The PDK used here is IHP SG13G2 with a modified .lib file: the timing, capacitance and power values were changed, while the .lef, .gds and wire RC files are unchanged. All results below are for the modified .lib, and differ from what the original PDK gives.

[src/rtl/sync_fifo_uart_tx_pkg.sv]
// Shared types and constants for the FIFO-drain UART transmitter.
//   uart_tx_state_t    : transmitter FSM states
//   DEFAULT_DATA_WIDTH : FIFO word / serial payload width
//   frame_len()        : clock cycles occupied by one serial frame
package sync_fifo_pkg;

    typedef enum logic [2:0] {
        IDLE,
        POP,
        LOAD,
        START,
        DATA,
        PARITY,
        STOP
    } uart_tx_state_t;

    localparam int unsigned DEFAULT_DATA_WIDTH = 6;

    function automatic int unsigned frame_len(input int unsigned data_width,
                                              input int unsigned clks_per_bit,
                                              input int unsigned parity_en);
        return (2 + data_width + parity_en) * clks_per_bit;
    endfunction

endpackage

[src/rtl/sync_fifo_uart_tx_if.sv]
// Handshake bundle between the sync FIFO / top-level pin mux and the
// UART drain stage.
//   en, fifo_dat, fifo_empty, fifo_wr_en : into the transmitter
//   fifo_rd_en, tx, busy, frame_done     : out of the transmitter
// master: FIFO / environment side, slave: transmitter side.
interface sync_fifo_uart_tx_if
    import sync_fifo_pkg::*;
#(
    parameter int unsigned DATA_WIDTH = DEFAULT_DATA_WIDTH
) ();

    logic                  en;
    logic [DATA_WIDTH-1:0] fifo_dat;
    logic                  fifo_empty;
    logic                  fifo_wr_en;
    logic                  fifo_rd_en;
    logic                  tx;
    logic                  busy;
    logic                  frame_done;

    modport master (
        output en, fifo_dat, fifo_empty, fifo_wr_en,
        input  fifo_rd_en, tx, busy, frame_done
    );

    modport slave (
        input  en, fifo_dat, fifo_empty, fifo_wr_en,
        output fifo_rd_en, tx, busy, frame_done
    );

endinterface

[src/rtl/sync_fifo_uart_tx_bit_timer.sv]
// Bit-time down-counter for the UART transmitter.
//   clk, rst_n : clock, asynchronous active-low reset
//   restart_i  : hold the counter at the start of a fresh bit time
//   bit_end_o  : single-cycle tick on the last cycle of each bit time
module uart_bit_timer #(
    parameter int unsigned CLKS_PER_BIT = 4
) (
    input  logic clk,
    input  logic rst_n,
    input  logic restart_i,
    output logic bit_end_o
);

    localparam int unsigned CW = (CLKS_PER_BIT > 1) ? $clog2(CLKS_PER_BIT) : 1;
    localparam logic [CW-1:0] RELOAD = CW'(CLKS_PER_BIT - 1);

    logic [CW-1:0] cnt_q, cnt_d;

    // Reaching zero both ends the bit and reloads for the next one.
    always_comb begin
        cnt_d = cnt_q - CW'(1);
        if (restart_i || (cnt_q == '0)) begin
            cnt_d = RELOAD;
        end
    end

    always_ff @(posedge clk or negedge rst_n) begin
        if (!rst_n) begin
            cnt_q <= '0;
        end else begin
            cnt_q <= cnt_d;
        end
    end

    assign bit_end_o = !restart_i && (cnt_q == '0);

endmodule

[src/rtl/sync_fifo_uart_tx.sv]
// Drain stage behind the sync FIFO: pops one word per frame and sends it
// as start bit, data LSB first, optional even parity, stop bit.
//   clk, rst_n        : clock, asynchronous active-low reset
//   bus.en            : permits starting a new frame
//   bus.fifo_dat      : FIFO read data, valid the cycle after an honoured pop
//   bus.fifo_empty    : FIFO empty flag
//   bus.fifo_wr_en    : upstream write strobe (a coinciding pop is dropped)
//   bus.fifo_rd_en    : pop strobe
//   bus.tx            : serial line, idle high
//   bus.busy          : frame in progress (POP through STOP)
//   bus.frame_done    : one-cycle pulse after each stop bit
module sync_fifo_uart_tx
    import sync_fifo_pkg::*;
#(
    parameter int unsigned DATA_WIDTH   = DEFAULT_DATA_WIDTH,
    parameter int unsigned CLKS_PER_BIT = 4,
    parameter int unsigned PARITY_EN    = 1
) (
    input  logic                clk,
    input  logic                rst_n,
    sync_fifo_uart_tx_if.slave  bus
);

    localparam int unsigned IW = (DATA_WIDTH > 1) ? $clog2(DATA_WIDTH) : 1;
    localparam logic [IW-1:0] LAST_IDX = IW'(DATA_WIDTH - 1);

    uart_tx_state_t        state_q, state_d;
    logic [DATA_WIDTH-1:0] shreg_q, shreg_d;
    logic                  par_q, par_d;
    logic [IW-1:0]         idx_q, idx_d;
    logic                  done_q, done_d;
    logic                  restart;
    logic                  bit_end;
    logic                  tx_bit;

    // The timer only runs while a bit is on the line.
    assign restart = !((state_q == START) || (state_q == DATA) ||
                       (state_q == PARITY) || (state_q == STOP));

    uart_bit_timer #(
        .CLKS_PER_BIT(CLKS_PER_BIT)
    ) u_bit_timer (
        .clk       (clk),
        .rst_n     (rst_n),
        .restart_i (restart),
        .bit_end_o (bit_end)
    );

    always_comb begin
        state_d = state_q;
        shreg_d = shreg_q;
        par_d   = par_q;
        idx_d   = idx_q;
        done_d  = 1'b0;
        unique case (state_q)
            IDLE: begin
                if (bus.en && !bus.fifo_empty) state_d = POP;
            end
            POP: begin
                // The FIFO drops a read that collides with a write; retry.
                if (!bus.fifo_wr_en) state_d = LOAD;
            end
            LOAD: begin
                shreg_d = bus.fifo_dat;
                par_d   = ^bus.fifo_dat;
                idx_d   = '0;
                state_d = START;
            end
            START: begin
                if (bit_end) state_d = DATA;
            end
            DATA: begin
                if (bit_end) begin
                    shreg_d = shreg_q >> 1;
                    if (idx_q == LAST_IDX) begin
                        idx_d   = '0;
                        state_d = (PARITY_EN != 0) ? PARITY : STOP;
                    end else begin
                        idx_d = idx_q + IW'(1);
                    end
                end
            end
            PARITY: begin
                if (bit_end) state_d = STOP;
            end
            STOP: begin
                if (bit_end) begin
                    done_d  = 1'b1;
                    state_d = (bus.en && !bus.fifo_empty) ? POP : IDLE;
                end
            end
            default: state_d = IDLE;
        endcase
    end

    always_ff @(posedge clk or negedge rst_n) begin
        if (!rst_n) begin
            state_q <= IDLE;
            shreg_q <= '0;
            par_q   <= 1'b0;
            idx_q   <= '0;
            done_q  <= 1'b0;
        end else begin
            state_q <= state_d;
            shreg_q <= shreg_d;
            par_q   <= par_d;
            idx_q   <= idx_d;
            done_q  <= done_d;
        end
    end

    // Line level is a pure decode of registered state.
    always_comb begin
        tx_bit = 1'b1;
        unique case (state_q)
            START:   tx_bit = 1'b0;
            DATA:    tx_bit = shreg_q[0];
            PARITY:  tx_bit = par_q;
            default: tx_bit = 1'b1;
        endcase
    end

    assign bus.tx         = tx_bit;
    assign bus.fifo_rd_en = (state_q == POP);
    assign bus.busy       = (state_q != IDLE);
    assign bus.frame_done = done_q;

endmodule

[src/flat_wrapper.sv]
// flat-port wrapper written by rule: the top's interface ports become plain ports
module sync_fifo_uart_tx_flat import sync_fifo_pkg::*;
#(
    parameter int unsigned DATA_WIDTH   = DEFAULT_DATA_WIDTH,
    parameter int unsigned CLKS_PER_BIT = 4,
    parameter int unsigned PARITY_EN    = 1
)
  (clk, rst_n, bus_en, bus_fifo_dat, bus_fifo_empty, bus_fifo_wr_en, bus_fifo_rd_en, bus_tx, bus_busy, bus_frame_done);
  sync_fifo_uart_tx_if #(.DATA_WIDTH(DATA_WIDTH)) bus_i ();
  input  logic clk;
  input  logic rst_n;
  input wire logic [$bits(bus_i.en)-1:0] bus_en;
  input wire logic [$bits(bus_i.fifo_dat)-1:0] bus_fifo_dat;
  input wire logic [$bits(bus_i.fifo_empty)-1:0] bus_fifo_empty;
  input wire logic [$bits(bus_i.fifo_wr_en)-1:0] bus_fifo_wr_en;
  output wire logic [$bits(bus_i.fifo_rd_en)-1:0] bus_fifo_rd_en;
  output wire logic [$bits(bus_i.tx)-1:0] bus_tx;
  output wire logic [$bits(bus_i.busy)-1:0] bus_busy;
  output wire logic [$bits(bus_i.frame_done)-1:0] bus_frame_done;
  assign bus_i.en = bus_en;
  assign bus_i.fifo_dat = bus_fifo_dat;
  assign bus_i.fifo_empty = bus_fifo_empty;
  assign bus_i.fifo_wr_en = bus_fifo_wr_en;
  assign bus_fifo_rd_en = bus_i.fifo_rd_en;
  assign bus_tx = bus_i.tx;
  assign bus_busy = bus_i.busy;
  assign bus_frame_done = bus_i.frame_done;
  sync_fifo_uart_tx #(.DATA_WIDTH(DATA_WIDTH), .CLKS_PER_BIT(CLKS_PER_BIT), .PARITY_EN(PARITY_EN)) u_core (.clk(clk), .rst_n(rst_n), .bus(bus_i));
endmodule
[config.mk]
export PLATFORM = ihp-sg13g2
export DESIGN_NAME = sync_fifo_uart_tx_flat
export DESIGN_NICKNAME = d
export VERILOG_FILES = /design/src/rtl/sync_fifo_uart_tx_pkg.sv /design/src/rtl/sync_fifo_uart_tx_if.sv /design/src/rtl/sync_fifo_uart_tx_bit_timer.sv /design/src/rtl/sync_fifo_uart_tx.sv /design/src/flat_wrapper.sv
export SDC_FILE = /design/constraint.sdc
export NUM_CORES = 1
export LEC_CHECK = 0
export BUFFER_PORTS_ARGS = -buffer_cell sg13g2_buf_4
export CAP_MARGIN = 20
export CORE_AREA = 24 24 87 90
export CTS_BUF_LIST = sg13g2_buf_8
export DETAILED_ROUTE_END_ITERATION = 8
export DIE_AREA = 0 0 111 114
export GPL_TIMING_DRIVEN = 0
export HOLD_SLACK_MARGIN = 0.06
export LIB_FILES = /design/modified/sg13g2_stdcell_typ_1p20V_25C.lib
export PLACE_DENSITY = 0.65
export SETUP_SLACK_MARGIN = 0.5
export SYNTH_ARGS = -nofsm -noshare
export SYNTH_HDL_FRONTEND = slang
export SYNTH_SLANG_ARGS = --single-unit
[constraint.sdc]
create_clock -name clk -period 1 [get_ports clk]
set_input_delay 0.15 -clock clk [delete_from_list [all_inputs] [get_ports clk]]
set_output_delay 0.15 -clock clk [all_outputs]
set_load 0.01 [all_outputs]
[ihp-sg13g2_excerpts/config.mk]
# Some lines of ihp-sg13g2/config.mk
# The design's config.mk overrides what is set with ?=.
export DONT_USE_CELLS += \
sg13g2_lgcp_1 \
sg13g2_sighold \
sg13g2_slgcp_1 \
sg13g2_dfrbp_2
export IO_PLACER_V ?= Metal2
export IO_PLACER_H ?= Metal3
export CORE_MARGIN ?= 17.5
export PLACE_DENSITY ?= 0.65
export MIN_ROUTING_LAYER    ?= Metal2
export MAX_ROUTING_LAYER    ?= Metal5
[ihp-sg13g2_excerpts/tech.lef]
# Some lines of ihp-sg13g2/lef/sg13g2_tech.lef
LAYER Metal2
  TYPE ROUTING ;
  DIRECTION VERTICAL ;
  PITCH 0.48 ;
  WIDTH 0.20 ;
END Metal2
LAYER Metal3
  TYPE ROUTING ;
  DIRECTION HORIZONTAL ;
  PITCH 0.42 ;
  WIDTH 0.20 ;
END Metal3
LAYER Metal4
  TYPE ROUTING ;
  DIRECTION VERTICAL ;
  PITCH 0.48 ;
  WIDTH 0.20 ;
END Metal4
LAYER Metal5
  TYPE ROUTING ;
  DIRECTION HORIZONTAL ;
  PITCH 0.42 ;
  WIDTH 0.20 ;
END Metal5
# Some lines of ihp-sg13g2/lef/sg13g2_stdcell.lef
SITE CoreSite
  CLASS CORE ;
  SIZE 0.48 BY 3.78 ;
END CoreSite
[ihp-sg13g2_excerpts/setRC.tcl]
# Some lines of ihp-sg13g2/setRC.tcl
# kohm/um and pF/um, for estimates until the routed wires are extracted.
set_layer_rc -layer Metal2 -resistance 2.53519E-03 -capacitance 1.69121E-04
set_layer_rc -layer Metal3 -resistance 1.54329E-03 -capacitance 1.82832E-04
set_layer_rc -layer Metal4 -resistance 6.31424E-04 -capacitance 1.66454E-04
set_layer_rc -layer Metal5 -resistance 6.84051E-04 -capacitance 8.57431E-05
set_wire_rc -signal -resistance 2.07259E-03 -capacitance 1.73072E-04
set_wire_rc -clock -resistance 2.48603E-03 -capacitance 1.44812E-04
[ihp-sg13g2_excerpts/modified/cells.lib]
/* modified .lib: these are not the original PDK's values */
/* An excerpt, not the whole library; the values are the modified ones that the flow read. It holds,
   for a selection of cell families, the type with the most instances after synthesis of run 1. Some
   cells of the worst setup path after layout of run 1 are included. Some of that path's arcs have
   their delay table, with only the index points near the path's slews and loads. Further tables are
   examples, with their first few index points only. Other cells, attributes and tables are omitted.
   */
/* /design/modified/sg13g2_stdcell_typ_1p20V_25C.lib (modified) */
library (sg13g2_stdcell_typ_1p20V_25C) {
  delay_model : table_lookup;
  capacitive_load_unit (1,pf);
  leakage_power_unit : "1pW";
  time_unit : "1ns";
  voltage_unit : "1V";
  nom_voltage : 1.2;
  power_lut_template (POWER_7x7ds1) {
    variable_1 : input_transition_time;
    variable_2 : total_output_net_capacitance;
  }
  lu_table_template (TIMING_DELAY_7x7ds1) {
    variable_1 : input_net_transition;
    variable_2 : total_output_net_capacitance;
  }
  power_lut_template (passive_POWER_7x1ds1) {
    variable_1 : input_transition_time;
  }
  cell (sg13g2_a21oi_1) {
    area : 9.072;
    cell_leakage_power : 133.938;
    pin (Y) {
      direction : "output";
      function : "!((A1*A2)+B1)";
      max_capacitance : 0.3;
      timing () {
        related_pin : "A1";
        timing_sense : negative_unate;
        timing_type : combinational;
        cell_rise (TIMING_DELAY_7x7ds1) {
          index_1 ("0.0186, 0.0966, 0.174");
          index_2 ("0.001, 0.0234");
          values ( \
            "0.0455029, 0.173342", \
            "0.0704684, 0.204827", \
            "0.0841345, 0.231298" \
          );
        }
      }
      internal_power () {
        related_pin : "B1";
        rise_power (POWER_7x7ds1) {
          index_1 ("0.0186, 0.0966");
          index_2 ("0.001, 0.0234, 0.039");
          values ( \
            "0.00191816, 0.00230087, 0.00226557", \
            "0.00186732, 0.00208801, 0.00212909" \
          );
        }
      }
    }
    pin (A1) {
      direction : "input";
      capacitance : 0.00394824;
    }
    pin (A2) {
      direction : "input";
      capacitance : 0.00399483;
    }
    pin (B1) {
      direction : "input";
      capacitance : 0.00377056;
    }
  }
  cell (sg13g2_and4_1) {
    area : 14.5152;
    cell_leakage_power : 217.23;
    pin (X) {
      direction : "output";
      function : "(A*B*C*D)";
      max_capacitance : 0.3;
      timing () {
        related_pin : "A";
        timing_sense : positive_unate;
        timing_type : combinational;
        cell_rise (TIMING_DELAY_7x7ds1) {
          index_1 ("0.0186, 0.0966, 0.174");
          index_2 ("0.001, 0.0234");
          values ( \
            "0.0933021, 0.161253", \
            "0.117965, 0.186479", \
            "0.138108, 0.207374" \
          );
        }
      }
    }
    pin (A) {
      direction : "input";
      capacitance : 0.00270154;
    }
    pin (B) {
      direction : "input";
      capacitance : 0.0028452;
    }
    pin (C) {
      direction : "input";
      capacitance : 0.00283996;
    }
    pin (D) {
      direction : "input";
      capacitance : 0.00284903;
    }
  }
  cell (sg13g2_buf_1) {
    area : 7.2576;
    pin (X) {
      direction : "output";
      function : "A";
      max_capacitance : 0.3;
      timing () {
        related_pin : "A";
        timing_sense : positive_unate;
        timing_type : combinational;
        cell_rise (TIMING_DELAY_7x7ds1) {
          index_1 ("0.0186, 0.0966");
          index_2 ("0.001, 0.0234");
          values ( \
            "0.054174, 0.125693", \
            "0.090442, 0.162659" \
          );
        }
        cell_fall (TIMING_DELAY_7x7ds1) {
          index_1 ("0.0186, 0.0966");
          index_2 ("0.001, 0.0234, 0.039");
          values ( \
            "0.0574411, 0.117601, 0.155624", \
            "0.0931746, 0.154928, 0.193023" \
          );
        }
      }
    }
    pin (A) {
      direction : "input";
      capacitance : 0.00233129;
    }
  }
  cell (sg13g2_buf_4) {
    area : 14.5152;
    pin (X) {
      direction : "output";
      function : "A";
      max_capacitance : 1.2;
      timing () {
        related_pin : "A";
        timing_sense : positive_unate;
        timing_type : combinational;
        cell_rise (TIMING_DELAY_7x7ds1) {
          index_1 ("0.0186, 0.0966");
          index_2 ("0.001, 0.0936");
          values ( \
            "0.0772403, 0.159654", \
            "0.122693, 0.206396" \
          );
        }
      }
    }
    pin (A) {
      direction : "input";
      capacitance : 0.00381321;
    }
  }
  cell (sg13g2_buf_8) {
    area : 23.5872;
    cell_leakage_power : 900.497;
    pin (X) {
      direction : "output";
      function : "A";
      max_capacitance : 2.4;
      timing () {
        related_pin : "A";
        timing_sense : positive_unate;
        timing_type : combinational;
        cell_rise (TIMING_DELAY_7x7ds1) {
          index_1 ("0.0186, 0.0966");
          index_2 ("0.001, 0.1872, 0.312");
          values ( \
            "0.0608987, 0.140295, 0.18811", \
            "0.10211, 0.182788, 0.23044" \
          );
        }
      }
    }
    pin (A) {
      direction : "input";
      capacitance : 0.00882275;
    }
  }
  cell (sg13g2_dfrbpq_1) {
    area : 48.9888;
    cell_leakage_power : 821.931;
    pin (Q) {
      direction : "output";
      function : "IQ";
      max_capacitance : 0.3;
    }
    pin (CLK) {
      direction : "input";
      capacitance : 0.00301895;
      internal_power () {
        rise_power (passive_POWER_7x1ds1) {
          index_1 ("0.0186, 0.0966, 0.174");
          values ( \
            "0.00983165, 0.00948784, 0.00951134" \
          );
        }
      }
    }
    pin (D) {
      direction : "input";
      capacitance : 0.00154739;
    }
    pin (RESET_B) {
      direction : "input";
      capacitance : 0.00554446;
    }
    ff (IQ,IQN) {
      clear : "RESET_B'";
      clocked_on : "CLK";
      next_state : "D";
    }
  }
  cell (sg13g2_dfrbpq_2) {
    area : 50.8032;
    pin (Q) {
      direction : "output";
      function : "IQ";
      max_capacitance : 0.6;
      timing () {
        related_pin : "CLK";
        timing_sense : non_unate;
        timing_type : rising_edge;
        cell_rise (TIMING_DELAY_7x7ds1) {
          index_1 ("0.0186, 0.0966");
          index_2 ("0.001, 0.0468");
          values ( \
            "0.103837, 0.148332", \
            "0.127117, 0.171607" \
          );
        }
      }
    }
    pin (CLK) {
      direction : "input";
      capacitance : 0.00302918;
    }
    pin (D) {
      direction : "input";
      capacitance : 0.00155138;
    }
    pin (RESET_B) {
      direction : "input";
      capacitance : 0.00559248;
    }
    ff (IQ,IQN) {
      clear : "RESET_B'";
      clocked_on : "CLK";
      next_state : "D";
    }
  }
  cell (sg13g2_inv_1) {
    area : 5.4432;
    cell_leakage_power : 69.9336;
    pin (Y) {
      direction : "output";
      function : "!(A)";
      max_capacitance : 0.3;
    }
    pin (A) {
      direction : "input";
      capacitance : 0.00401443;
    }
  }
  cell (sg13g2_inv_2) {
    area : 7.2576;
    pin (Y) {
      direction : "output";
      function : "!(A)";
      max_capacitance : 0.6;
      timing () {
        related_pin : "A";
        timing_sense : negative_unate;
        timing_type : combinational;
        cell_fall (TIMING_DELAY_7x7ds1) {
          index_1 ("0.0186, 0.0966");
          index_2 ("0.001, 0.0468");
          values ( \
            "0.0198982, 0.0824169", \
            "0.0393508, 0.134836" \
          );
        }
      }
    }
    pin (A) {
      direction : "input";
      capacitance : 0.00794483;
    }
  }
  cell (sg13g2_mux2_1) {
    area : 18.144;
    cell_leakage_power : 433.557;
    pin (X) {
      direction : "output";
      function : "(!S*A0)+(S*A1)";
      max_capacitance : 0.3;
      timing () {
        related_pin : "A0";
        timing_sense : positive_unate;
        timing_type : combinational;
        cell_rise (TIMING_DELAY_7x7ds1) {
          index_1 ("0.0186, 0.0966, 0.174");
          index_2 ("0.001, 0.0234, 0.039");
          values ( \
            "0.0466575, 0.0883638, 0.114579", \
            "0.0676308, 0.109534, 0.135806", \
            "0.081903, 0.124333, 0.15069" \
          );
        }
      }
      internal_power () {
        related_pin : "S";
        rise_power (POWER_7x7ds1) {
          index_1 ("0.0186, 0.0966, 0.174");
          index_2 ("0.001, 0.0234");
          values ( \
            "0.0129798, 0.013524", \
            "0.0128492, 0.0133658", \
            "0.0128045, 0.01322" \
          );
        }
      }
    }
    pin (A0) {
      direction : "input";
      capacitance : 0.0030308;
    }
    pin (A1) {
      direction : "input";
      capacitance : 0.00314422;
    }
    pin (S) {
      direction : "input";
      capacitance : 0.00550484;
    }
  }
  cell (sg13g2_nand3_1) {
    area : 9.072;
    cell_leakage_power : 147.342;
    pin (Y) {
      direction : "output";
      function : "!(A*B*C)";
      max_capacitance : 0.3;
      timing () {
        related_pin : "A";
        timing_sense : negative_unate;
        timing_type : combinational;
        cell_rise (TIMING_DELAY_7x7ds1) {
          index_1 ("0.0186, 0.0966, 0.174");
          index_2 ("0.001, 0.0234, 0.039");
          values ( \
            "0.0243377, 0.0849178, 0.125995", \
            "0.0468295, 0.12575, 0.168147", \
            "0.0579904, 0.158197, 0.20548" \
          );
        }
      }
    }
    pin (A) {
      direction : "input";
      capacitance : 0.0038013;
    }
    pin (B) {
      direction : "input";
      capacitance : 0.00397253;
    }
    pin (C) {
      direction : "input";
      capacitance : 0.0039325;
    }
  }
  cell (sg13g2_nor2_1) {
    area : 7.2576;
    cell_leakage_power : 121.068;
    pin (Y) {
      direction : "output";
      function : "!(A+B)";
      max_capacitance : 0.3;
    }
    pin (A) {
      direction : "input";
      capacitance : 0.00443939;
    }
    pin (B) {
      direction : "input";
      capacitance : 0.00426183;
    }
  }
  cell (sg13g2_nor3_2) {
    area : 16.3296;
    pin (Y) {
      direction : "output";
      function : "!(A+B+C)";
      max_capacitance : 0.6;
      timing () {
        related_pin : "C";
        timing_sense : negative_unate;
        timing_type : combinational;
        cell_rise (TIMING_DELAY_7x7ds1) {
          index_1 ("0.0186, 0.0966");
          index_2 ("0.001, 0.0468");
          values ( \
            "0.043057, 0.235779", \
            "0.0646605, 0.26304" \
          );
        }
      }
    }
    pin (A) {
      direction : "input";
      capacitance : 0.00840915;
    }
    pin (B) {
      direction : "input";
      capacitance : 0.00839763;
    }
    pin (C) {
      direction : "input";
      capacitance : 0.0081349;
    }
  }
  cell (sg13g2_o21ai_1) {
    area : 9.072;
    cell_leakage_power : 151.968;
    pin (Y) {
      direction : "output";
      function : "!((A1+A2)*B1)";
      max_capacitance : 0.3;
      timing () {
        related_pin : "A1";
        timing_sense : negative_unate;
        timing_type : combinational;
        cell_rise (TIMING_DELAY_7x7ds1) {
          index_1 ("0.0186, 0.0966");
          index_2 ("0.001, 0.0234, 0.039");
          values ( \
            "0.0641678, 0.214682, 0.317745", \
            "0.0915344, 0.245791, 0.349125" \
          );
        }
      }
    }
    pin (A1) {
      direction : "input";
      capacitance : 0.00404586;
    }
    pin (A2) {
      direction : "input";
      capacitance : 0.00400872;
    }
    pin (B1) {
      direction : "input";
      capacitance : 0.00385156;
    }
  }
  cell (sg13g2_or2_1) {
    area : 9.072;
    cell_leakage_power : 133.278;
    pin (X) {
      direction : "output";
      function : "(A+B)";
      max_capacitance : 0.3;
      timing () {
        related_pin : "A";
        timing_sense : positive_unate;
        timing_type : combinational;
        cell_rise (TIMING_DELAY_7x7ds1) {
          index_1 ("0.0186, 0.0966");
          index_2 ("0.001, 0.0234, 0.039");
          values ( \
            "0.0631307, 0.137022, 0.185667", \
            "0.104754, 0.179231, 0.227936" \
          );
        }
      }
    }
    pin (A) {
      direction : "input";
      capacitance : 0.00325875;
    }
    pin (B) {
      direction : "input";
      capacitance : 0.0030322;
    }
  }
  cell (sg13g2_xnor2_1) {
    area : 14.5152;
    cell_leakage_power : 266.831;
    pin (Y) {
      direction : "output";
      function : "!(A^B)";
      max_capacitance : 0.3;
      timing () {
        related_pin : "A";
        timing_sense : non_unate;
        timing_type : combinational;
        cell_rise (TIMING_DELAY_7x7ds1) {
          index_1 ("0.0186, 0.0966, 0.174");
          index_2 ("0.001, 0.0234, 0.039");
          values ( \
            "0.0386212, 0.132355, 0.196206", \
            "0.0581758, 0.155194, 0.219304", \
            "0.0703235, 0.174921, 0.239585" \
          );
        }
      }
    }
    pin (A) {
      direction : "input";
      capacitance : 0.00730833;
    }
    pin (B) {
      direction : "input";
      capacitance : 0.0066148;
    }
  }
}
(results with the modified .lib)
======== Word-level counts from Yosys, hierarchy flattened ========
Cells that the tools add are included.
storage, ports and cells
  flip-flop bits (word level) ............. 16
  bits of input ports ..................... 11
  logic and storage cells ................. 55
cells by class
  add/subtract/negate cells ............... 2
  equal/unequal tests ..................... 14
  mux-type cells .......................... 18
  reduce and logical (&&, ||, !) cells .... 15
operator list
  kind                 count
  $mux 3               9
  $pmux 3 s7           1
  $eq 3x3->1 const B   4
  $pmux 6 s2           1
  $ne 2x1->1 const B   5
  $reduce_and 7->1     1
  $eq 3x2->1 const B   2
  $mux 6               1
  $pmux 3 s2           1
  $reduce_xor 6->1     1
  $logic_or 1x1->1     4
  $ne 2x2->1 const B   2
  $add 3x1->3 const B  1
  $eq 3x1->1 const B   1
  $logic_not 3->1      1
  $mux 1               3
  $pmux 1 s3           1
  $reduce_bool 3->1    1
  $logic_and 1x1->1    2
  $logic_not 1->1      2
  $logic_not 2->1      1
  $mux 2               1
  $reduce_and 2->1     1
  $reduce_bool 2->1    1
  $sub 2x1->2 const B  1

======== Logic depth before layout (Yosys ltp) ========
Gate-level depths: netlist of run 1.
  word-level depth ........................ 7
  mapped depth ............................ 5

======== Cells and area by module ========
From an unflattened synthesis of run 1, not the netlist that was laid out.
second synthesis, totals
  cell total of the unflattened synthesis .. 99
  area, all modules ....................... 1738.2 um^2
by module, submodules not included
  module             instances  cells each  area each (um^2)  sequential area each (um^2)
  sync_fifo_uart_tx  1          93          1593.0            685.8
  uart_bit_timer     1          6           145.2             98.0

======== Worst setup path after synthesis of run 1 ========
OpenSTA, ideal clock, no wires.
  path kind ............................... reg-to-reg
  start ................................... register u_core.state_q[2]
  end ..................................... register u_core.state_q[0]
  library setup time ...................... 0.072 ns
  arrival time ............................ 0.656 ns
  slack ................................... 0.272 ns
  stages on the path, launching flop included .. 6
  buffers on the path ..................... 1
  clock period less this slack ............ 0.728 ns
  path through ............................ dfrbpq_1 -> buf_16 -> nand2b_2 -> nor2b_1 -> a221oi_1 -> a21o_1
between the ends
  cells in the longest elaborated chain, start to end .. 7
ends and longest elaborated chain
  what                                      line                                              text
  start: declaration                        sync_fifo_uart_tx.sv:27                           uart_tx_state_t state_q, state_d;
  start signal: assignment                  sync_fifo_uart_tx.sv:104                          state_q <= state_d;
  $eq 3x2->1 or $eq 3x3->1 (tied branches)  sync_fifo_uart_tx.sv:37, sync_fifo_uart_tx.sv:55
  $logic_or 1x1->1 (2 in a row)             sync_fifo_uart_tx.sv:37                           assign restart = !((state_q == START) || (state_q == DATA) ||
  $logic_or 1x1->1                          sync_fifo_uart_tx.sv:38                           (state_q == PARITY) || (state_q == STOP));
  $logic_and 1x1->1                         sync_fifo_uart_tx_bit_timer.sv:35                 assign bit_end_o = !restart_i && (cnt_q == '0);
  $ne 2x1->1 (no line)                      n/a
  $reduce_and 7->1 (no line)                n/a
Several ways; a longest one is shown, not always the timed one.
A chain may end at the register's enable or synchronous reset.

======== Final worst setup path of run 1 ========
  start ................................... register u_core.state_q[0]
  end ..................................... output port bus_fifo_rd_en
between the ends
  cells in the longest elaborated chain, start to end .. 1
ends and longest elaborated chain
  what              line                      text
  $eq 3x1->1        sync_fifo_uart_tx.sv:124  assign bus.fifo_rd_en = (state_q == POP);
  end: declaration  flat_wrapper.sv:16        output wire logic [$bits(bus_i.fifo_rd_en)-1:0] bus_fifo_rd_en;
No other way between the ends.

======== The excerpt's cells in the synthesized netlist of run 1 ========
cells by type
  cell              count  total area (um^2)
  dfrbpq_1          16     783.8
  mux2_1            10     181.4
  a21oi_1           9      81.6
  o21ai_1           9      81.6
  nor2_1            8      58.1
  nand3_1           7      63.5
  xnor2_1           5      72.6
  inv_1             4      21.8
  buf_8             3      70.8
  and4_1            1      14.5
  buf_4             1      14.5
  or2_1             1      9.1
  other types (15)  31     351.9
  all cells         105    1805.3

======== Slew, load and delay along the final worst setup path of run 1 ========
Extracted parasitics: loads include the wires, and delays are computed at the effective capacitance, not at the whole load.
start of the path
  path kind ............................... reg-to-output
  launch clock arrival .................... 0.1524 ns
arcs
  cell      timing arc  edge in and out  input wire delay (ns)  slew at the input (ns)  fanout  load (pF)  arc delay (ns)  output arrival (ns)
  dfrbpq_2  CLK->Q      rise->rise       0.0000                 0.0263                  1       0.0109     0.1157          0.2681
  buf_8     A->X        rise->rise       0.0002                 0.0225                  3       0.0306     0.0755          0.3437
  buf_1     A->X        rise->rise       0.0002                 0.0305                  2       0.0191     0.1174          0.4613
  inv_2     A->Y        rise->fall       0.0005                 0.0932                  4       0.0190     0.0755          0.5374
  buf_1     A->X        fall->fall       0.0000                 0.0546                  1       0.0090     0.0957          0.6330
  nor3_2    C->Y        fall->rise       0.0001                 0.0409                  1       0.0054     0.0678          0.7009
  buf_4     A->X        rise->rise       0.0000                 0.0668                  1       0.0143     0.1173          0.8182
end of the path
  arrival time ............................ 0.8184 ns
  required time ........................... 0.8500 ns
  slack ................................... 0.0316 ns

(results with the modified .lib)
==> run_results.csv, run 1 <==
group,metric,value,unit
pwr,switching_share,26.18,%
timing,fin_crit,0.9684,ns
pwr,p_total,0.003709,W
worst_setup_path,crit_path_top_delay_cell,"dfrbpq_2",
global_routing,overflow,0,
worst_setup_path,cp_common_cell,"buf_1",
worst_setup_path,path_max_fanout,4,
timing,setup_viol,0,
worst_setup_path,path_buf_inv,5,
timing,fin_skew,0.002986,ns
pwr,pwr-share-seq,31.0,%
die,tap_cells,0,
timing,fin_ws,0.03161,ns
routing,routed_via_density,5.909,
layout,area.sequential,792.9,um2
timing,slew_headroom,91.78,%
pwr,switchingPower,0.0009710,W
layout,nFillCells,173,
logic_synthesis,postSynthAreaPerCell,17.19,um2
timing,drv_fanout,0,
pwr,ir_drop,0.01106,V
placement,place_inst,125,
placement,place_congestion,0.4921,
worst_setup_path,crit_chain,"buf_8 -> buf_1 -> inv_2 -> buf_1 -> nor3_2 -> buf_4",
routing,wl,3825,um
worst_setup_path,worstSetupPathType,"flip-flop to output port",
layout,multi_input_area,869.1,um2
logic_synthesis,synth_ff_type,"dfrbpq_1",
clocking,cts.reportedPaths.clkPinSlew,0.03,ns
global_routing,track_usage,4.528,%
clocking,clock_sinks,16,
placement,dpl_worst_slack,-0.02622,ns
die,start_util,47.47,%
logic_synthesis,synth_top_cell_by_area,"dfrbpq_1",
logic_synthesis,synth_cell_types,27,
clocking,clock_latency,0.16,ns
logic_synthesis,yosysWarnings,1,
logic_synthesis,yosys.area.top_type_share,43.42,%
logic_synthesis,synth_area_leaders,"dfrbpq_1 (43%), mux2_1 (10%), a21oi_1 (4.5%)",
placement,place_hpwl,2537,um
worst_setup_path,cp_top_family,"buffers and inverters",
worst_setup_path,required,0.85,ns
clocking,ctsHoldBuffers,0,
global_routing,grt_pass1_vias,952,
clocking,clock_path_buffers,2,
min_path,min_path_type,"input port to async pin",
timing,fmax,1033,MHz
logic_synthesis,synth_area,1805,um2
layout,synthToLayoutAreaGrowth,45.93,%
worst_setup_path,start_kind,"flip-flop",
routing,drc_errors,0,
clocking,htree_num_levels,2,
clocking,numCtsBuffers,5,
worst_setup_path,end_kind,"output port",
layout,drive_above_1_share,35.06,%
logic_synthesis,syn_inst,105,
routing,num_vias,910,
worst_setup_path,critPathMaxStageDelay,0.12,ns
global_routing,grt_first_pass_wirelength,5940,um
logic_synthesis,synth_most_common_cell,"dfrbpq_1",
pwr,powerDensity,1408,nW/um2
layout,instances_no_fill,154,
timing,rsz0062_at_grt,"true",
clocking,root_buffer,"buf_8",
timing,hold_viol,0,
die,core,3803,um2
layout,fin_nets,164,
logic_synthesis,synth_fp_nets,116,
pwr,leakagePower,155.5,nW
die,die_x,111,um
logic_synthesis,ys_ff_latch,16,
logic_synthesis,synth_top_cells_by_count,"dfrbpq_1 (16), mux2_1 (10), a21oi_1 (9), o21ai_1 (9), nor2_1 (8)",
routing,firstDrtPassIters,4,
routing,drtIter0Drc,66,
layout,diodes,0,
worst_setup_path,arrival,0.82,ns
pwr,p_int,0.002738,W
die,dieArea,12650,um2
clocking,cts_tree,"built",
placement,io_buffers,14,
routing,final_antenna_net_count,0,
global_routing,grt_max_degree,9,
timing,drv_slew,0,
status,status,"finished clean",
die,die_h,114,um
run,drv_cap,0,
global_routing,antenna_found_initial,0,
timing,worst_pin_slew,0.2062,ns
pwr,pwr-share-comb,50.3,%
die,io_pins,15,
pwr,clkPwrFrac,18.7,%
die,core.rowCount,16,
timing,finalCritPeriodShare,96.84,%
logic_synthesis,ys_seq_area_share,43.42,%
routing,wire_per_inst,24.84,um
[power groups by stage]
| stage | clock network [W] | registers, W | logic [W] |
|---|---|---|---|
| finish | 0.000695 | 0.00115 | 0.00186 |
| detailed placement | 0 | 0.00115 | 0.00122 |
| CTS | 0.000706 | 0.00115 | 0.00175 |
| global placement | 0 | 0.00115 | 0.00118 |
| floorplan | 0 | 0.00113 | 0.000948 |
| global route | 0.000741 | 0.00117 | 0.00196 |
[final cells by class]
| cell class | instances | area share, % |
|---|---|---|
| Inverter | 4 | 1.033 |
| Multi-Input combinational cell | 78 | 32.99 |
| Sequential cell | 16 | 30.10 |
| Clock buffer | 5 | 4.477 |
| Buffer | 7 | 8.747 |
| Timing Repair Buffer | 41 | 22.04 |
| Clock inverter | 3 | 0.6198 |
[final timing paths]
| kind | endpoint | from | depth (start not counted) | slack (ns) |
|---|---|---|---|---|
| hold / removal | u_core.state_q[2]$_DFFE_PN0P_ | rst_n | 1 | 0.14 |
| max in group asynchronous | u_core.shreg_q[1]$_DFFE_PN0P_ | rst_n | 3 | 0.53 |
| hold reg to reg | u_core.shreg_q[2]$_DFFE_PN0P_ | u_core.shreg_q[2]$_DFFE_PN0P_ | 1 | 0.19 |
| setup reg to reg | u_core.state_q[0]$_DFFE_PN0P_ | u_core.state_q[2]$_DFFE_PN0P_ | 7 | 0.11 |
| min in group clk | u_core.shreg_q[2]$_DFFE_PN0P_ | u_core.shreg_q[2]$_DFFE_PN0P_ | 1 | 0.19 |
| setup / recovery | bus_fifo_rd_en | u_core.state_q[0]$_DFFE_PN0P_ | 6 | 0.03 |
[flip-flops by register name (all words and copies together) (netlist names)]
| name | cells |
|---|---|
| u_core.idx_q | 3 |
| u_core.par_q | 1 |
| u_core.shreg_q | 6 |
| u_core.state_q | 3 |
| u_core.bus.frame_done | 1 |
| u_core.u_bit_timer.cnt_q | 2 |
[logic make-up after synthesis]
kind of cell | after synthesis | synth area share (%)
AND/OR/NAND/NOR | 38 | 19.00
AO/OA/AOI/OAI | 24 | 13.26
flip-flops | 16 | 43.42
buffers and inverters | 11 | 9.448
multiplexers | 10 | 10.05
XOR/XNOR | 6 | 4.824
[metal layers]
layer	global-route usage [%]	vias up	routed length, um
Metal4	0.2700	0	292
Metal3	6.621	47	1505
Metal2	11.99	386	2027
Metal1	-	477	-
Metal5	0	-	0
[metrics by stage]
step / hold slack, ns / cell area, um2 / TNS (ns) / utilization (%)
floorplan: 0.1799 / 1831 / 0 / -
global placement: 0.1858 / 2034 / 0 / 53.48
detailed placement: 0.1890 / 2077 / -0.02622 / 54.63
CTS: 0.1328 / 2571 / 0 / 67.61
global route: 0.1275 / 2635 / -0.01979 / 69.27
finish: 0.1391 / 2635 / 0 / 69.27
[cell usage in the layout, fill, tap and decap left out, types with 6 or more instances in the layout]
master,Yosys,routed
buf_8,3,13
buf_16,1,6
mux2_1,10,10
nor2_1,8,6
buf_4,1,13
dfrbpq_1,16,11
nand3_1,7,7
a21oi_1,9,9
o21ai_1,9,9
buf_1,0,16
[what timing repair did]
action | in CTS | in global routing
pin swaps | 6 | 4
endpoints found under the setup margin | 28 | 20
gates resized for setup | 29 | 4
setup buffers | 16 | 5
Power figures use the tool's default switching activity.
==> run 2: changes to the inputs <==
- ABC_AREA: unset -> 1
- BUFFER_PORTS_ARGS: -buffer_cell sg13g2_buf_4 -> unset
- DONT_BUFFER_PORTS: unset -> 1
- PLACE_DENSITY: 0.65 -> 0.58
(results with the modified .lib)
==> run 2 against run 1 <==
Sequential share of layout area increased by 6.7 points. First-iteration DRC count down 30%. Sequential power about the same. Die area unchanged. Highest routed layer unchanged. Synthesized cell count is 9.5% higher. Largest power group unchanged.
==> run_results.csv, run 2 <==
group,metric,value,unit
global_routing,grt_util_metal2,8.870,%
die,die_x,111,um
clocking,root_buffer,"buf_8",
pwr,ir_drop,0.03393,V
logic_synthesis,synth_cell_types,21,
layout,synthToLayoutAreaGrowth,24.68,%
routing,drtIter0Drc,46,
pwr,powerDensity,1570,nW/um2
logic_synthesis,yosysWarnings,1,
placement,place_area,1758,um2
worst_setup_path,worstSetupPathType,"flip-flop to flip-flop",
worst_setup_path,path_max_fanout,8,
global_routing,grt_first_pass_wirelength,4636,um
timing,rsz0062_at_grt,"true",
global_routing,gr-usage-metal4,0.03857,%
pwr,leakagePower,184.7,nW
timing,tns,0,ns
placement,io_buffers,0,
logic_synthesis,postSynthAreaPerCell,14.96,um2
logic_synthesis,synth_most_common_cell,"nand2_1",
global_routing,grt_max_degree,17,
worst_setup_path,arrival,0.97,ns
timing,setup_viol,0,
timing,slew_headroom,92.69,%
logic_synthesis,ys_seq_area_share,45.57,%
timing,fmax,1114,MHz
layout,top_regs,"u_core.shreg_q (6), u_core.idx_q (3), u_core.state_q (3)",
clocking,numCtsBuffers,5,
layout,largest_register,"u_core.shreg_q",
global_routing,track_usage,3.468,%
timing,drv_slew,0,
die,core,3803,um2
clocking,cts_tree,"built",
logic_synthesis,synth_top_cell_by_area,"dfrbpq_1",
routing,drc_errors,0,
clocking,clock_path_buffers,2,
global_routing,grt_pass1_vias,799,
die,die_h,114,um
routing,wire_per_inst,20.59,um
layout,largest_reg_flops,6,
logic_synthesis,synth_top_cells_by_count,"nand2_1 (21), dfrbpq_1 (16), inv_1 (13), o21ai_1 (12), nor2_1 (9)",
status,status,"finished clean",
logic_synthesis,yosys.area.top_type_share,45.57,%
routing,num_vias,785,
logic_synthesis,ys_ff_latch,16,
layout,fin_nets,153,
worst_setup_path,start_kind,"flip-flop",
clocking,cts.reportedPaths.clkPinSlew,0.03,ns
routing,firstDrtPassIters,4,
timing,fin_skew,0.002531,ns
die,start_util,45.23,%
logic_synthesis,synth_area,1720,um2
routing,wl,2945,um
timing,hold_viol,0,
logic_synthesis,syn_inst,115,
layout,final_common_cell,"nand2_1",
timing,fin_crit,0.8979,ns
clocking,clock_sinks,16,
timing,finalCritPeriodShare,89.79,%
clocking,clock_latency,0.15,ns
logic_synthesis,synth_fp_nets,126,
placement,place_hpwl,2041,um
min_path,min_path_type,"input port to async pin",
run,drv_cap,0,
die,io_pins,15,
worst_setup_path,end_kind,"flip-flop",
global_routing,antenna_found_initial,0,
global_routing,grtUsagemetal3,5.428,%
logic_synthesis,synth_ff_type,"dfrbpq_1",
layout,drive_above_1_share,30.77,%
routing,routed_via_density,5.490,
global_routing,overflow,0,
global_routing,gr-max-usage-layer,"Metal2",
worst_setup_path,required,1.07,ns
layout,final_cell_mix,"nand2_1 (17), buf_1 (15), inv_1 (14)",
placement,place_congestion,0.5052,
layout,diodes,0,
die,dieArea,12650,um2
die,tap_cells,0,
die,core.rowCount,16,
timing,worst_pin_slew,0.1832,ns
timing,drv_fanout,0,
routing,final_antenna_net_count,0,
logic_synthesis,synth_area_leaders,"dfrbpq_1 (46%), nand2_1 (8.9%), o21ai_1 (6.3%)",
timing,worst_hold_slack,0.05800,ns
layout,design_area,2145,um2
clocking,htree_num_levels,2,
[run 2: path summary, 6_finish.rpt]
path	from	endpoint	slack [ns]	depth (start not counted)
max	u_core.state_q[0]$_DFFE_PN0P_	u_core.shreg_q[2]$_DFFE_PN0P_	0.10	8
min	rst_n	u_core.shreg_q[0]$_DFFE_PN0P_	0.06	0
max reg2reg	u_core.state_q[0]$_DFFE_PN0P_	u_core.shreg_q[2]$_DFFE_PN0P_	0.10	8
min reg2reg	u_core.u_bit_timer.cnt_q[0]$_DFF_PN0_	u_core.u_bit_timer.cnt_q[0]$_DFF_PN0_	0.19	1
max in group asynchronous	rst_n	u_core.state_q[0]$_DFFE_PN0P_	0.93	0
min in group clk	bus_fifo_dat[5]	u_core.shreg_q[5]$_DFFE_PN0P_	0.08	2
[run 2: metrics by stage]
step	total power [W]	setup WS, ns	instances	utilization, %
finish	0.003366	0.1021	143	56.39
CTS	0.003266	0.1116	135	54.39
detailed placement	0.002288	-0.1508	117	46.23
floorplan	0.002123	0.1992	115	-
global placement	0.002261	0.1170	115	45.85
global route	0.003556	0.03624	143	56.39
[run 2: area by class of cell]
cell class / instances / area [um2]
repair buffers: 20 / 225.0
plain buffers: 4 / 107.1
clock buffers: 5 / 117.9
clock inverters: 3 / 16.33
flip-flops and latches: 16 / 789.3
inverters: 16 / 110.7
multi-input cells: 79 / 778.4
fillers: 217 / 1658
[run 2: critical path, cell delays in order (launching register included)]
cell and delay [ns]:
dfrbpq_2 0.11, buf_8 0.08, nor2_2 0.07, nand2_2 0.09
buf_4 0.11, buf_4 0.11, o21ai_1 0.13, nand2_2 0.07
o21ai_1 0.04
[run 2: cell families after synthesis]
group                  share of synthesized area [%]
XOR/XNOR                                       4.219
AO/OA/AOI/OAI                                  11.29
AND/OR/NAND/NOR                                25.21
multiplexers                                   2.110
buffers and inverters                          11.60
flip-flops                                     45.57
[run 2: metal layers]
| metal | vias to the layer above | wire [um] |
|---|---|---|
| Metal1 | 427 | - |
| Metal2 | 342 | 1595 |
| Metal3 | 16 | 1264 |
| Metal4 | 0 | 84 |
| Metal5 | - | 0 |
[run 2: timing repair]
item / 4_1_cts / 5_1_grt
setup endpoints to repair: 19 / 19
hold endpoints to repair: 3 / 16
pin swaps: 3 / 2
setup buffers: 10 / 8
resized for setup: 13 / 6
[run 2: report_power, final]
part | switching (W) | internal [W] | total [W]
clock network | 0.000194 | 0.000492 | 0.000686
logic | 0.000718 | 0.000790 | 0.00151
registers | 0.0000984 | 0.00107 | 0.00117
==> run 3: changes to the inputs <==
- PLACE_DENSITY: 0.58 -> unset
- PLACE_DENSITY_LB_ADDON: unset -> 0.1
(results with the modified .lib)
==> run 3 against run 2 <==
Non-clock buffer count unchanged. Fmax decreased by 1.7%. Setup slack got worse by 0.016 ns. Clock power increased by 2%. Cell count unchanged. Hold slack got worse by 0.0035 ns. Final area increased by 2.6%. Sequential power about the same. First-iteration DRC count increased by 43%. Register-to-register slack about the same. Clock-buffer cell count unchanged. Die area unchanged. Critical path type is now flip-flop to output port. Critical endpoint is now bus_tx. Largest cell class is now multi-input combinational cells. Largest power group unchanged.
==> run_results.csv, run 3 (synthesis results as in run 2) <==
group,metric,value,unit
status,status,"finished clean",
placement,place_hpwl,2059,um
die,die_h,114,um
worst_setup_path,required,0.85,ns
timing,rsz0062_at_grt,"true",
timing,fin_crit,0.9137,ns
worst_setup_path,crit_path_top_delay_cell,"dfrbpq_2",
pwr,ir_drop,0.02058,V
global_routing,overflow,0,
clocking,cts.reportedPaths.clkPinSlew,0.03,ns
timing,drv_slew,0,
worst_setup_path,endpoint,"bus_tx",
clocking,clock_sinks,16,
global_routing,grt_first_pass_wirelength,5054,um
die,die_x,111,um
clocking,clock_path_buffers,2,
worst_setup_path,r2r_cells,10,
layout,largest_register,"u_core.shreg_q",
routing,final_antenna_net_count,0,
worst_setup_path,worstSetupPathType,"flip-flop to output port",
global_routing,antenna_found_initial,0,
routing,num_vias,794,
layout,final_cell_mix,"nand2_1 (17), inv_1 (13), dfrbpq_1 (13)",
placement,place_congestion,0.5150,
routing,firstDrtPassIters,4,
layout,nFillCells,202,
layout,synthToLayoutAreaGrowth,27.95,%
global_routing,track_usage,3.936,%
die,tap_cells,0,
placement,io_buffers,0,
layout,area.sequential,789.3,um2
die,io_pins,15,
worst_setup_path,end_kind,"output port",
layout,multi_input_area,809.2,um2
layout,largest_reg_flops,6,
routing,wl,3273,um
die,start_util,45.23,%
timing,worst_hold_slack,0.05448,ns
clocking,htree_num_levels,2,
timing,setup_viol,0,
clocking,cts_tree,"built",
timing,slew_headroom,93.01,%
worst_setup_path,start_kind,"flip-flop",
timing,fin_ws,0.08630,ns
layout,design_area,2201,um2
clocking,root_buffer,"buf_8",
global_routing,grt_pass1_vias,791,
pwr,leakagePower,185.9,nW
pwr,p_total,0.003429,W
layout,top_regs,"u_core.shreg_q (6), u_core.idx_q (3), u_core.state_q (3)",
timing,worst_pin_slew,0.1754,ns
worst_setup_path,crit_chain,"buf_8 -> buf_1 -> nand2_1 -> mux2_1 -> a21oi_2 -> o21ai_1",
timing,hold_viol,0,
layout,diodes,0,
worst_setup_path,arrival,0.76,ns
die,core.rowCount,16,
layout,final_common_cell,"nand2_1",
run,drv_cap,0,
worst_setup_path,reg2reg_to,"u_core.shreg_q[4]$_DFFE_PN0P_",
timing,fin_skew,0.003988,ns
placement,dpl_worst_slack,-0.1482,ns
die,dieArea,12650,um2
routing,drc_errors,0,
timing,fmax,1094,MHz
worst_setup_path,path_max_fanout,8,
worst_setup_path,worst_r2r_startpoint,"u_core.state_q[0]$_DFFE_PN0P_",
routing,routed_via_density,5.552,
timing,drv_fanout,0,
timing,tns,0,ns
die,core,3803,um2
min_path,min_path_type,"input port to async pin",
layout,drive_above_1_share,37.76,%
pwr,powerDensity,1558,nW/um2
clocking,clock_latency,0.16,ns
worst_setup_path,critPathMaxStageDelay,0.11,ns
global_routing,grt_max_degree,17,
worst_setup_path,rrSetupSlack,0.10,ns
routing,wire_per_inst,22.89,um
layout,fin_nets,153,
placement,place_area,1758,um2
routing,drtIter0Drc,66,
worst_setup_path,crit_path_start,"u_core.state_q[0]$_DFFE_PN0P_",
clocking,numCtsBuffers,5,
timing,finalCritPeriodShare,91.37,%
-- run 3: area by class of cell --
cell class,instances,share of cell area (%)
buffer,4,5.276
clock buffer,5,5.359
clock inverter,3,0.7420
inverter,16,5.111
multi-input combinational,79,36.77
sequential,16,35.86
timing repair buffer,20,10.88
-- run 3: per-layer routing --
| layer | vias to the layer above | track usage (%) | wire (um) |
|---|---|---|---|
| Metal1 | 430 | - | - |
| Metal2 | 354 | 10.37 | 1835 |
| Metal3 | 10 | 5.968 | 1359 |
| Metal4 | 0 | 0 | 78 |
| Metal5 | - | 0 | 0 |
-- run 3: power by group --
group | switching [W] | internal [W]
registers | 0.000108 | 0.00107
logic | 0.000736 | 0.000813
clock network | 0.000206 | 0.000492
-- run 3: critical path: cells and delay by family (launching register included) --
family	cells	cell delay, ns
simple gates	1	0.07
mux	1	0.11
buf+inv	2	0.15
compound gates	2	0.16
flops	1	0.11
-- run 3: timing repair --
| item | CTS | global route |
|---|---|---|
| resized for setup | 15 | 17 |
| pin swaps | 3 | 6 |
| endpoints found under the setup margin | 19 | 19 |
| gates cloned | 0 | 0 |
| setup buffers | 10 | 8 |
| hold endpoints to repair | 9 | 16 |
-- run 3: worst min path at each step --
stage | cells past startpoint | start | to
after floorplan | 1 | u_core.u_bit_timer.cnt_q[0]$_DFF_PN0_ | u_core.u_bit_timer.cnt_q[0]$_DFF_PN0_
after global placement | 1 | u_core.u_bit_timer.cnt_q[0]$_DFF_PN0_ | u_core.u_bit_timer.cnt_q[0]$_DFF_PN0_
after detailed placement | 1 | u_core.u_bit_timer.cnt_q[0]$_DFF_PN0_ | u_core.u_bit_timer.cnt_q[0]$_DFF_PN0_
after CTS | 0 | rst_n | u_core.idx_q[2]$_DFFE_PN0P_
after global routing | 0 | rst_n | u_core.idx_q[2]$_DFFE_PN0P_
final | 0 | rst_n | u_core.idx_q[2]$_DFFE_PN0P_
-- run 3: through the flow --
step                cells  util, %
finish                143    57.87
global route          143    57.87
CTS                   135    54.48
detailed placement    117    46.23
global placement      115    45.85
floorplan             115        -
